===== src/rtl/mc_ctrl_if.sv =====
// Shared single-port memory bus between the sequencer (master) and memory (slave).
//
// Handshake: a transfer completes in the cycle where mem_req and mem_ready are
// both 1. While mem_req=1 and mem_ready=0 the master holds mem_req, mem_we and
// mem_addr_sel stable; it withdraws mem_req only on completion or on timeout.
// mem_ready carries no meaning in cycles where mem_req=0.
interface mc_ctrl_if;
   logic mem_req;
   logic mem_we;
   logic mem_addr_sel;
   logic mem_ready;

   modport master (
      output mem_req,
      output mem_we,
      output mem_addr_sel,
      input  mem_ready
   );

   modport slave (
      input  mem_req,
      input  mem_we,
      input  mem_addr_sel,
      output mem_ready
   );
endinterface


===== src/rtl/mc_ctrl.sv =====
// Multi-cycle RV32I control sequencer: FETCH/DECODE/EXEC/MEM/WB with a shared
// memory port, illegal-opcode and memory-timeout traps, and a retired count.
// o_dbg_state encoding: 0 IDLE, 1 FETCH, 2 DECODE, 3 EXEC, 4 MEM, 5 WB, 6 TRAP.
module mc_ctrl #(
   parameter int MEM_TIMEOUT = 255,
   parameter int CNT_WIDTH   = 32
) (
   input  logic                 clk,
   input  logic                 reset_n,
   input  logic [6:0]           opcode,
   input  logic [2:0]           funct3,
   input  logic [6:0]           funct7,
   input  logic                 br_taken,
   mc_ctrl_if.master            mem,
   output logic                 ir_wr_en,
   output logic                 pc_wr_en,
   output logic                 rf_wr_en,
   output logic                 sel_alu0,
   output logic                 sel_alu1,
   output logic                 sel_ex,
   output logic                 sel_res,
   output logic                 sel_rf_wr,
   output logic                 sel_pc,
   output logic [3:0]           alu_op,
   output logic                 trap,
   output logic [CNT_WIDTH-1:0] instret,
   output logic [2:0]           o_dbg_state
);

   typedef enum logic [2:0] {
      S_IDLE   = 3'd0,
      S_FETCH  = 3'd1,
      S_DECODE = 3'd2,
      S_EXEC   = 3'd3,
      S_MEM    = 3'd4,
      S_WB     = 3'd5,
      S_TRAP   = 3'd6
   } state_t;

   typedef enum logic [3:0] {
      C_LUI    = 4'd0,
      C_AUIPC  = 4'd1,
      C_JAL    = 4'd2,
      C_JALR   = 4'd3,
      C_BRANCH = 4'd4,
      C_LOAD   = 4'd5,
      C_STORE  = 4'd6,
      C_OPIMM  = 4'd7,
      C_OP     = 4'd8,
      C_FENCE  = 4'd9
   } class_t;

   localparam logic [6:0]  OPC_LUI    = 7'b0110111;
   localparam logic [6:0]  OPC_AUIPC  = 7'b0010111;
   localparam logic [6:0]  OPC_JAL    = 7'b1101111;
   localparam logic [6:0]  OPC_JALR   = 7'b1100111;
   localparam logic [6:0]  OPC_BRANCH = 7'b1100011;
   localparam logic [6:0]  OPC_LOAD   = 7'b0000011;
   localparam logic [6:0]  OPC_STORE  = 7'b0100011;
   localparam logic [6:0]  OPC_OPIMM  = 7'b0010011;
   localparam logic [6:0]  OPC_OP     = 7'b0110011;
   localparam logic [6:0]  OPC_FENCE  = 7'b0001111;
   // Last wait count before the one that would exhaust the budget.
   localparam logic [15:0] TMO_LAST   = 16'(MEM_TIMEOUT - 1);

   state_t                 r_state;
   state_t                 w_next_state;
   class_t                 r_class;
   logic [3:0]             r_alu_op;
   logic [15:0]            r_tmo_cnt;
   logic [CNT_WIDTH-1:0]   r_instret;

   class_t                 w_class;
   logic                   w_legal;
   logic [3:0]             w_alu_op;
   logic                   w_waiting;
   logic                   w_tmo_hit;
   logic                   w_sel_alu0;
   logic                   w_sel_alu1;
   logic                   w_sel_ex;
   logic                   w_unused_funct7;

   // Only funct7[5] matters (SUB/SRA/SRAI); the remaining bits are don't-care.
   assign w_unused_funct7 = ^{funct7[6], funct7[4:0]};

   // A memory wait is a FETCH/MEM cycle whose request is not completed.
   assign w_waiting = ((r_state == S_FETCH) || (r_state == S_MEM)) && !mem.mem_ready;
   // Budget exhausted only when this cycle is also a wait: a late ready wins.
   assign w_tmo_hit = w_waiting && (r_tmo_cnt == TMO_LAST);

   assign instret     = r_instret;
   assign o_dbg_state = r_state;

   // Opcode classification and ALU operation derived from the instruction fields.
   always_comb begin
      w_class  = C_FENCE;
      w_legal  = 1'b1;
      w_alu_op = 4'b0000;
      case (opcode)
         OPC_LUI:    w_class = C_LUI;
         OPC_AUIPC:  w_class = C_AUIPC;
         OPC_JAL:    w_class = C_JAL;
         OPC_JALR:   w_class = C_JALR;
         OPC_BRANCH: w_class = C_BRANCH;
         OPC_LOAD:   w_class = C_LOAD;
         OPC_STORE:  w_class = C_STORE;
         OPC_OPIMM: begin
            w_class  = C_OPIMM;
            w_alu_op = {(funct3 == 3'b101) ? funct7[5] : 1'b0, funct3};
         end
         OPC_OP: begin
            w_class  = C_OP;
            w_alu_op = {funct7[5], funct3};
         end
         OPC_FENCE:  w_class = C_FENCE;
         default:    w_legal = 1'b0;
      endcase
   end

   // State register.
   always_ff @(posedge clk or negedge reset_n) begin
      if (!reset_n) r_state <= S_IDLE;
      else          r_state <= w_next_state;
   end

   // Next-state logic.
   always_comb begin
      w_next_state = r_state;
      case (r_state)
         S_IDLE:   w_next_state = S_FETCH;
         S_FETCH: begin
            if (mem.mem_ready)  w_next_state = S_DECODE;
            else if (w_tmo_hit) w_next_state = S_TRAP;
         end
         S_DECODE: w_next_state = w_legal ? S_EXEC : S_TRAP;
         S_EXEC:   w_next_state = ((r_class == C_LOAD) || (r_class == C_STORE)) ? S_MEM : S_WB;
         S_MEM: begin
            if (mem.mem_ready)  w_next_state = S_WB;
            else if (w_tmo_hit) w_next_state = S_TRAP;
         end
         S_WB:     w_next_state = S_FETCH;
         S_TRAP:   w_next_state = S_TRAP;
         default:  w_next_state = S_IDLE;
      endcase
   end

   // Class register: captured once in DECODE and held until the next DECODE.
   always_ff @(posedge clk or negedge reset_n) begin
      if (!reset_n) begin
         r_class  <= C_LUI;
         r_alu_op <= 4'b0000;
      end else if (r_state == S_DECODE) begin
         r_class  <= w_class;
         r_alu_op <= w_alu_op;
      end
   end

   // Memory wait counter: runs during unanswered requests, zero otherwise.
   always_ff @(posedge clk or negedge reset_n) begin
      if (!reset_n)       r_tmo_cnt <= 16'd0;
      else if (w_waiting) r_tmo_cnt <= r_tmo_cnt + 16'd1;
      else                r_tmo_cnt <= 16'd0;
   end

   // Retired-instruction counter: one per WB, wrapping.
   always_ff @(posedge clk or negedge reset_n) begin
      if (!reset_n)             r_instret <= '0;
      else if (r_state == S_WB) r_instret <= r_instret + CNT_WIDTH'(1);
   end

   // Operand selects implied by the latched instruction class.
   always_comb begin
      w_sel_alu0 = 1'b0;
      w_sel_alu1 = 1'b0;
      w_sel_ex   = 1'b0;
      case (r_class)
         C_LUI:                           w_sel_ex = 1'b1;
         C_AUIPC, C_JAL, C_BRANCH: begin
            w_sel_alu0 = 1'b1;
            w_sel_alu1 = 1'b1;
         end
         C_JALR, C_LOAD, C_STORE, C_OPIMM: w_sel_alu1 = 1'b1;
         default: ;
      endcase
   end

   // Datapath and memory controls from state and class register.
   always_comb begin
      mem.mem_req      = 1'b0;
      mem.mem_we       = 1'b0;
      mem.mem_addr_sel = 1'b0;
      ir_wr_en         = 1'b0;
      pc_wr_en         = 1'b0;
      rf_wr_en         = 1'b0;
      sel_alu0         = 1'b0;
      sel_alu1         = 1'b0;
      sel_ex           = 1'b0;
      sel_res          = 1'b0;
      sel_rf_wr        = 1'b0;
      sel_pc           = 1'b0;
      alu_op           = 4'b0000;
      trap             = 1'b0;
      case (r_state)
         S_FETCH: begin
            mem.mem_req = 1'b1;
            ir_wr_en    = mem.mem_ready;
         end
         S_EXEC: begin
            sel_alu0 = w_sel_alu0;
            sel_alu1 = w_sel_alu1;
            sel_ex   = w_sel_ex;
            alu_op   = r_alu_op;
         end
         S_MEM: begin
            mem.mem_req      = 1'b1;
            mem.mem_addr_sel = 1'b1;
            mem.mem_we       = (r_class == C_STORE);
            sel_alu0         = w_sel_alu0;
            sel_alu1         = w_sel_alu1;
            sel_ex           = w_sel_ex;
            alu_op           = r_alu_op;
         end
         S_WB: begin
            sel_alu0  = w_sel_alu0;
            sel_alu1  = w_sel_alu1;
            sel_ex    = w_sel_ex;
            alu_op    = r_alu_op;
            pc_wr_en  = 1'b1;
            rf_wr_en  = !((r_class == C_BRANCH) || (r_class == C_STORE) || (r_class == C_FENCE));
            sel_res   = (r_class != C_LOAD);
            sel_rf_wr = (r_class == C_JAL) || (r_class == C_JALR);
            sel_pc    = (r_class == C_JAL) || (r_class == C_JALR) ||
                        ((r_class == C_BRANCH) && br_taken);
         end
         S_TRAP:  trap = 1'b1;
         default: ;
      endcase
   end

endmodule


===== src/flat_wrapper.sv =====
// flat-port wrapper written by rule: the top's interface ports become plain ports
module mc_ctrl_flat 
#(
   parameter int MEM_TIMEOUT = 255,
   parameter int CNT_WIDTH   = 32
)
  (clk, reset_n, opcode, funct3, funct7, br_taken, ir_wr_en, pc_wr_en, rf_wr_en, sel_alu0, sel_alu1, sel_ex, sel_res, sel_rf_wr, sel_pc, alu_op, trap, instret, o_dbg_state, mem_mem_req, mem_mem_we, mem_mem_addr_sel, mem_mem_ready);
  mc_ctrl_if mem_i ();
  input  logic clk;
  input  logic reset_n;
  input  logic [6:0] opcode;
  input  logic [2:0] funct3;
  input  logic [6:0] funct7;
  input  logic br_taken;
  output logic ir_wr_en;
  output logic pc_wr_en;
  output logic rf_wr_en;
  output logic sel_alu0;
  output logic sel_alu1;
  output logic sel_ex;
  output logic sel_res;
  output logic sel_rf_wr;
  output logic sel_pc;
  output logic [3:0] alu_op;
  output logic trap;
  output logic [CNT_WIDTH-1:0] instret;
  output logic [2:0] o_dbg_state;
  output wire logic [$bits(mem_i.mem_req)-1:0] mem_mem_req;
  output wire logic [$bits(mem_i.mem_we)-1:0] mem_mem_we;
  output wire logic [$bits(mem_i.mem_addr_sel)-1:0] mem_mem_addr_sel;
  input wire logic [$bits(mem_i.mem_ready)-1:0] mem_mem_ready;
  assign mem_mem_req = mem_i.mem_req;
  assign mem_mem_we = mem_i.mem_we;
  assign mem_mem_addr_sel = mem_i.mem_addr_sel;
  assign mem_i.mem_ready = mem_mem_ready;
  mc_ctrl #(.MEM_TIMEOUT(MEM_TIMEOUT), .CNT_WIDTH(CNT_WIDTH)) u_core (.clk(clk), .reset_n(reset_n), .opcode(opcode), .funct3(funct3), .funct7(funct7), .br_taken(br_taken), .mem(mem_i), .ir_wr_en(ir_wr_en), .pc_wr_en(pc_wr_en), .rf_wr_en(rf_wr_en), .sel_alu0(sel_alu0), .sel_alu1(sel_alu1), .sel_ex(sel_ex), .sel_res(sel_res), .sel_rf_wr(sel_rf_wr), .sel_pc(sel_pc), .alu_op(alu_op), .trap(trap), .instret(instret), .o_dbg_state(o_dbg_state));
endmodule

===== config.mk =====
export PLATFORM = ihp-sg13g2
export DESIGN_NAME = mc_ctrl_flat
export DESIGN_NICKNAME = d
export VERILOG_FILES = /design/src/rtl/mc_ctrl_if.sv /design/src/rtl/mc_ctrl.sv /design/src/flat_wrapper.sv
export SDC_FILE = /design/constraint.sdc
export NUM_CORES = 1
export LEC_CHECK = 0
export BUFFER_PORTS_ARGS = -buffer_cell sg13g2_buf_2
export CELL_PAD_IN_SITES_DETAIL_PLACEMENT = 0
export CELL_PAD_IN_SITES_GLOBAL_PLACEMENT = 1
export CORE_MARGIN = 20
export CORE_UTILIZATION = 43
export CTS_CLUSTER_SIZE = 4
export DETAILED_ROUTE_END_ITERATION = 6
export GPL_TIMING_DRIVEN = 0
export HOLD_SLACK_MARGIN = 0.1
export PLACE_DENSITY_LB_ADDON = 0.1
export SYNTH_ARGS = -nofsm -noshare
export SYNTH_HDL_FRONTEND = slang
export SYNTH_SLANG_ARGS = --single-unit

===== constraint.sdc =====
create_clock -name clk -period 1.4 [get_ports clk]
set_input_delay 0.21 -clock clk [delete_from_list [all_inputs] [get_ports clk]]
set_output_delay 0.21 -clock clk [all_outputs]
set_load 0.005 [all_outputs]

### After elaboration in Yosys (flattened, before gate mapping)

Index checks and enable logic that the tools add are counted.

* bits in latches: 0
* input port bits: 21
* memory bits (read-only): 0
* flip-flop bits (word level): 59
* output and inout bits: 52
* RAM bits: 0
* logic and storage cells: 81
* memories: 0

* bitwise operators: 0
* div/mod/pow operators: 0
* order comparisons: 0
* shift-type cells: 0
* multiplexer cells: 28
* eq/ne operators: 27
* add/sub/neg operators: 2
* $mul: 0
* reduce and logical (&&, ||, !) cells: 19

Operators by type and width (number)
* $pmux W4 S9: 1
* $add A32 B1 Y32 const B: 1
* $eq A7 B6 Y1 const B: 3
* $eq A7 B7 Y1 const B: 3
* $mux W1: 19
* $pmux W3 S6: 1
* $add A16 B1 Y16 const B: 1
* $eq A16 B8 Y1 const B: 1
* $eq A4 B3 Y1 const B: 4
* $mux W16: 1
* $eq A7 B5 Y1 const B: 2
* $eq A3 B3 Y1 const B: 4
* $mux W3: 4
* $reduce_or A10 Y1: 1
* $eq A4 B2 Y1 const B: 2
* $pmux W4 S2: 1
* $eq A7 B2 Y1 const B: 1
* $eq A7 B4 Y1 const B: 1
* $reduce_or A7 Y1: 1
* $eq A3 B2 Y1 const B: 2
* $logic_or A1 B1 Y1: 6
* $reduce_or A3 Y1: 2
* $eq A4 B1 Y1 const B: 1
* $eq A4 B4 Y1 const B: 1
* 8 further kinds: 12

### Longest topological paths before layout

Gate-level depths: netlist (run 1).

* word-level depth: 7
* gate-level depth with buffers: 7
* mapped depth without buffers: 5

### Worst setup path before layout (run 1)

OpenSTA, ideal clock, no wires.

* path type: register to register
* from: register u_core.r_state[1], in the netlist u_core.o_dbg_state[1]
* to: register u_core.r_instret[28], in the netlist u_core.instret[28]
* arrival: 1131 ps
* setup time: 123 ps
* setup slack: 147 ps
* buffers on the path: 1
* stages on the path, launching flop included: 7
* clock period less this slack: 1253 ps
* required time: 1277 ps
* cell sequence: dfrbpq_1 nand2b_2 or3_1 buf_4 nor4_2 nand4_1 xnor2_1

* longest elaborated chain between the ends: 1

RTL lines
* from (decl): line mc_ctrl.sv:66 `state_t r_state;`
* from (signal assigned): line mc_ctrl.sv:123 `else r_state <= w_next_state;`
* $eq A3 B3 Y1: line mc_ctrl.sv:168 `else if (r_state == S_WB) r_instret <= r_instret + CNT_WIDTH'(1);`
* to (signal assigned): line mc_ctrl.sv:168
* to (decl): line mc_ctrl.sv:71 `logic [CNT_WIDTH-1:0] r_instret;`

No other way between the ends.
A chain may end at the register's enable or synchronous reset.

### Worst setup path in the final report (run 1)

* from: register u_core.r_state[0], in the netlist u_core.o_dbg_state[0]
* to: register u_core.r_instret[31], in the netlist u_core.instret[31]

Same word-level chain as after synthesis.

==> impl_metrics.toml, run 1 <==
[outcome]
status = "complete, but fails checks"
violations = "max-fanout violations"

[detailed_routing]
drt_iter0_markers = 116
via_per_inst = 5.720
dr.pass1.iters = 4
routedWlPerCell_um = 23.80
via_count = 2471
route.final.wire_length_um = 10280
drc = 0
ant_nets = 0

[synthesis]
ys.flop_type = "dfrbpq_1"
synth_area_leaders = "dfrbpq_1, xnor2_1, xor2_1"
yosysUniqueCellTypes = 30
yosysSeqAreaShare_pct = 53.73
yosysMostFrequentCell = "dfrbpq_1"
yosysWarnings = 1
synth_area_mm2 = 0.005380
syn_area_per_cell_um2 = 17.70
synthTopCellsByCount = "dfrbpq_1, nor2_1, xnor2_1"
synth-seq-cells = 59
synth_top_area_share_pct = 53.73
yosys.area.top_type = "dfrbpq_1"
syn_nets = 325
syn_inst = 304

[sta]
tightest_slew_ps = 282.1
fmax_ghz = 0.7610
min_period_ps = 1314
finalSetupViolCount = 0
period_share_pct = 93.87
fin_tns_setup_ps = 0
relSlewSlack_pct = 88.75
drv_slew = 0
drv_fanout = 1
rsz0062_at_grt = "yes"
finalWorstSetupSlack_ps = 85.89
clock_skew_ps = 6.269
hold_violations = 0

[pwr]
internal-power_mw = 3.970
clock_power_share_pct = 26.7
leakagePower_nw = 349.2
power.switching_mw = 1.094
max-vdd-ir-drop_uv = 8589
power-per-cell-area_mw_per_mm2 = 742.0
pwr-share-seq_pct = 53.3
p_sw_share_pct = 21.60
combPwrFrac_pct = 20.0

[setup_path]
end_kind = "register"
endpoint = "u_core.instret[31]$_DFFE_PN0P_"
cp_data_arrival_time_ps = 1520
r2r_cells = 8
worst-setup-path-type = "register to register"
r2r_slack_ps = 90
r2r-end = "u_core.instret[31]$_DFFE_PN0P_"
crit_path_start = "u_core.o_dbg_state[0]$_DFF_PN0_"
critPathMaxFanout = 7
r2r_start = "u_core.o_dbg_state[0]$_DFF_PN0_"
cp.required_ps = 1610
worstSetupStartpointType = "register"

[finish]
syn_to_final_growth_pct = 26.85
drive_gt1_share_pct = 23.84
n_antenna_cell = 0
nNetsFinal = 450
final_cells = 432

[die]
die_w_um = 151.9
die_area_mm2 = 0.02306
initial_core_util_pct = 45.64
die_y_um = 151.9
num_rows = 28
taps = 0
io_pins = 73
coreArea_mm2 = 0.01179

[clocking]
clock_path_buffers = 2
htreeDepth = 4
clk_pin_slew_worst_paths_ps = 30
numClockSinks = 59
numCtsBuffers = 17
clk_latency_ps = 330
cts_tree = "built"
cts-root-buf = "buf_4"

[run]
cap_violations = 0

[worst_hold_path]
hold_start = "mem_mem_ready"
min_path_type = "primary input to register"

[global_routing]
grt_max_degree = 17
antenna_found_initial = 0
grt_pass1_vias = 2663
grt_overflow = 0
grt_usage_pct = 6.338
grt_pass1_wl_um = 16690

[placed_design]
gp_congestion = 0.5568
port_buffers = 64
dpl.hpwl_um = 7697
dp_slack_ps = -184.2
dpl.cell_count = 385
==> per-stage QoR <==
stage	utilization (%)	hold slack [ps]	instance area [um^2]	total power, mW
after detailed placement	51.62	274.3	6084	3.555
after floorplan	-	260.1	5380	3.161
after CTS	57.53	113.2	6780	5.105
final	57.90	123.2	6824	5.063
after global placement	50.57	268.9	5960	3.514
after global routing	57.90	114.9	6824	5.297
==> logic make-up (layout without fill, tap and decap cells) <==
family	count (synthesis)	after routing	share of synthesized area [%]
AOI/OAI and AO/OA	24	24	4.583
buffers and inverters	22	150	2.968
xor gates and xnor gates	49	49	13.22
muxes	1	1	0.3373
DFF	59	59	53.73
and+or+nand+nor	149	149	25.16
==> power by group through the flow <==
| stage | combinational [mW] | sequential, mW | clock, mW |
|---|---|---|---|
| floorplan | 0.469 | 2.69 | 0 |
| global placement | 0.793 | 2.72 | 0 |
| detailed placement | 0.842 | 2.71 | 0 |
| CTS | 1.03 | 2.69 | 1.38 |
| global route | 1.12 | 2.72 | 1.45 |
| finish | 1.01 | 2.70 | 1.35 |
==> critical path: stages (launching register included) <==
cell and delay (ps):
dfrbpq_2 190, buf_1 90, nand4_1 120, or3_1 180, buf_4 100, nor4_2 110
buf_2 140, nand4_1 140, xnor2_1 110
==> metal layers <==
metal   vias up  track usage, %  wire (um)
Metal3       27           10.50       4684
Metal4        0               0        124
Metal5        -               0          0
Metal1     1323               -          -
Metal2     1121           15.41       5472
==> state kept, by name (all words and copies together), names as in the netlist <==
register / count
u_core.r_alu_op: 4
u_core.instret: 32
u_core.r_tmo_cnt: 16
u_core.o_dbg_state: 3
u_core.r_class: 4
==> layout make-up <==
cell class | instances | area [um^2]
inverters | 13 | 76.20
clock buffers | 17 | 391.9
repair buffers | 107 | 996.1
fillers | 652 | 4962
multi-input cells | 223 | 2357
plain buffers | 8 | 81.65
clock inverters | 5 | 27.22
flip-flops and latches | 59 | 2894
==> how the worst min path moves through the flow <==
stage,end,slack [ps],cells past startpoint
after global routing,u_core.r_alu_op[3]$_DFFE_PN0P_,110,3
after detailed placement,u_core.r_alu_op[2]$_DFFE_PN0P_,270,2
after CTS,u_core.o_dbg_state[0]$_DFF_PN0_,110,3
final,u_core.o_dbg_state[0]$_DFF_PN0_,120,3
after global placement,u_core.instret[31]$_DFFE_PN0P_,270,1
after floorplan,u_core.r_alu_op[3]$_DFFE_PN0P_,260,2
==> layout by cell type, fill, tap and decap left out, types with 4 or more instances in the layout <==
cell	instances
xor2_1	18
nor2b_1	9
nor2_1	31
nand2b_1	7
and2_1	12
nand3_1	15
buf_1	39
nand4_1	15
nor3_1	7
buf_8	18
inv_1	17
o21ai_1	11
nand2_1	28
xnor2_1	31
dfrbpq_1	57
dlygate4sd3_1	4
buf_2	67
a22oi_1	5
==> timing repair <==
| action | CTS | global route |
|---|---|---|
| gates resized for setup | 17 | 8 |
| setup buffers | 17 | 7 |
| hold endpoints to repair | 4 | 0 |
| hold buffers | 4 | 0 |
| pin swaps | 4 | 6 |
| setup endpoints to repair | 32 | 24 |
No activity file was read; power rests on OpenSTA's default activity.
==> run 2: changes to the inputs <==
- CORE_ASPECT_RATIO: unset -> 0.7
- CORE_UTILIZATION: 43 -> 44
- CTS_BUF_LIST: unset -> sg13g2_buf_8
==> impl_metrics.toml, run 2 (same netlist as run 1, synthesis figures left out) <==
[setup_path]
worstSetupStartpointType = "register"
r2r_cells = 9
worst-setup-path-type = "register to register"
r2r_slack_ps = 90
cp_data_arrival_time_ps = 1400
end_kind = "register"
critPathMaxFanout = 8
cp.required_ps = 1500

[pwr]
power.switching_mw = 1.062
leakagePower_nw = 338.8
power-per-cell-area_mw_per_mm2 = 747.2
internal-power_mw = 3.935
p_sw_share_pct = 21.24
clock_power_share_pct = 27.4
power_mw = 4.997
combPwrFrac_pct = 18.4
pwr-share-seq_pct = 54.2
max-vdd-ir-drop_uv = 13240

[sta]
tightest_slew_ps = 266.1
hold_violations = 0
finalSetupViolCount = 0
relSlewSlack_pct = 89.39
drv_fanout = 1
fmax_ghz = 0.7648
finalWorstSetupSlack_ps = 92.46
drv_slew = 0
min_period_ps = 1308
period_share_pct = 93.40
clock_skew_ps = 4.697
rsz0062_at_grt = "yes"

[detailed_routing]
ant_nets = 0
via_per_inst = 5.686
dr.pass1.iters = 4
route.final.wire_length_um = 10130
routedWlPerCell_um = 24.11
drc = 0
via_count = 2388
drt_iter0_markers = 134

[clocking]
cts_tree = "built"
clk_latency_ps = 220
clock_path_buffers = 2
clk_pin_slew_worst_paths_ps = 30
cts-root-buf = "buf_8"
numClockSinks = 59
htreeDepth = 4
numCtsBuffers = 17

[global_routing]
grt_usage_pct = 6.352
grt_max_degree = 17
grt_pass1_vias = 2589
grt_pass1_wl_um = 16300
grt_overflow = 0
antenna_found_initial = 0

[finish]
largest_reg_flops = 32
n_antenna_cell = 0
drive_gt1_share_pct = 24.52
final_cell_mix = "buf_2, dfrbpq_1, nor2_1, xnor2_1, buf_1"
final_common_cell = "buf_2"
syn_to_final_growth_pct = 24.32
nNetsFinal = 438

[outcome]
violations = "max-fanout violations"
status = "complete, but fails checks"

[placed_design]
gp_congestion = 0.5218
dpl.hpwl_um = 7860
dp_slack_ps = -207.0
port_buffers = 64

[die]
coreArea_mm2 = 0.01148
die_w_um = 172.2
num_rows = 23
taps = 0
die_y_um = 132.5
die_area_mm2 = 0.02281
io_pins = 73
initial_core_util_pct = 46.88

[worst_hold_path]
min_path_cells = 3
min_path_type = "primary input to register"

[run]
cap_violations = 0
[run 2: cell count changes in the layout (fill, tap and decap cells not counted), sizes merged]
cell and delta:
buf -8, dlygate4sd3 -4
[run 2: cell type report]
| class | instances | area, um^2 |
|---|---|---|
| Clock inverter | 5 | 27.22 |
| Timing Repair Buffer | 96 | 856.4 |
| Buffer | 7 | 83.46 |
| Sequential cell | 59 | 2894 |
| Fill cell | 622 | 4788 |
| Clock buffer | 17 | 401.0 |
| Multi-Input combinational cell | 223 | 2353 |
| Inverter | 13 | 72.58 |
[run 2: stage by stage]
| stage | setup TNS (ps) | utilization, % | instance area, um^2 | instances | hold WS [ps] |
|---|---|---|---|---|---|
| after floorplan | 0 | - | 5380 | 304 | 260.1 |
| after global placement | -64.80 | 51.94 | 5960 | 368 | 271.3 |
| after detailed placement | -1153 | 52.95 | 6076 | 384 | 273.7 |
| after CTS | 0 | 57.34 | 6581 | 412 | 162.3 |
| after global routing | -40.09 | 58.28 | 6688 | 420 | 171.4 |
| final | 0 | 58.28 | 6688 | 420 | 169.6 |
[run 2: final timing paths]
check,startpoint,end
setup / recovery,u_core.o_dbg_state[2]$_DFF_PN0_,u_core.instret[28]$_DFFE_PN0P_
hold / removal,funct3[1],u_core.r_alu_op[1]$_DFFE_PN0P_
setup reg to reg,u_core.o_dbg_state[2]$_DFF_PN0_,u_core.instret[28]$_DFFE_PN0P_
hold reg to reg,u_core.r_alu_op[1]$_DFFE_PN0P_,u_core.r_alu_op[1]$_DFFE_PN0P_
max in group asynchronous,reset_n,u_core.instret[4]$_DFFE_PN0P_
min in group asynchronous,reset_n,u_core.instret[27]$_DFFE_PN0P_
[run 2: worst max-delay path: stages, from the launching register on]
cell      delay [ps]
dfrbpq_2         190
buf_8             70
buf_4            100
nand2b_2          60
or3_1            150
buf_8             90
nor4_2           110
buf_2            130
nand4_1          140
xnor2_1          130
[run 2: power groups by stage]
stage	Sequential [mW]	Combinational (mW)	Clock (mW)
CTS	2.70	0.882	1.40
finish	2.71	0.919	1.37
global placement	2.72	0.791	0
floorplan	2.69	0.469	0
global route	2.73	1.04	1.47
detailed placement	2.71	0.841	0
[run 2: routing by layer]
metal | up-vias | global-route usage [%] | routed length (um)
Metal2 | 1064 | 14.41 | 5105
Metal4 | 0 | 0 | 81
Metal5 | - | 0 | 0
Metal1 | 1307 | - | -
Metal3 | 17 | 11.28 | 4939
[run 2: repair_timing]
item	CTS	global route
endpoints found under the setup margin	31	21
setup buffers	7	9
pin swaps	1	7
resized for setup	10	7
hold buffers	0	0
endpoints found under the hold margin	0	0
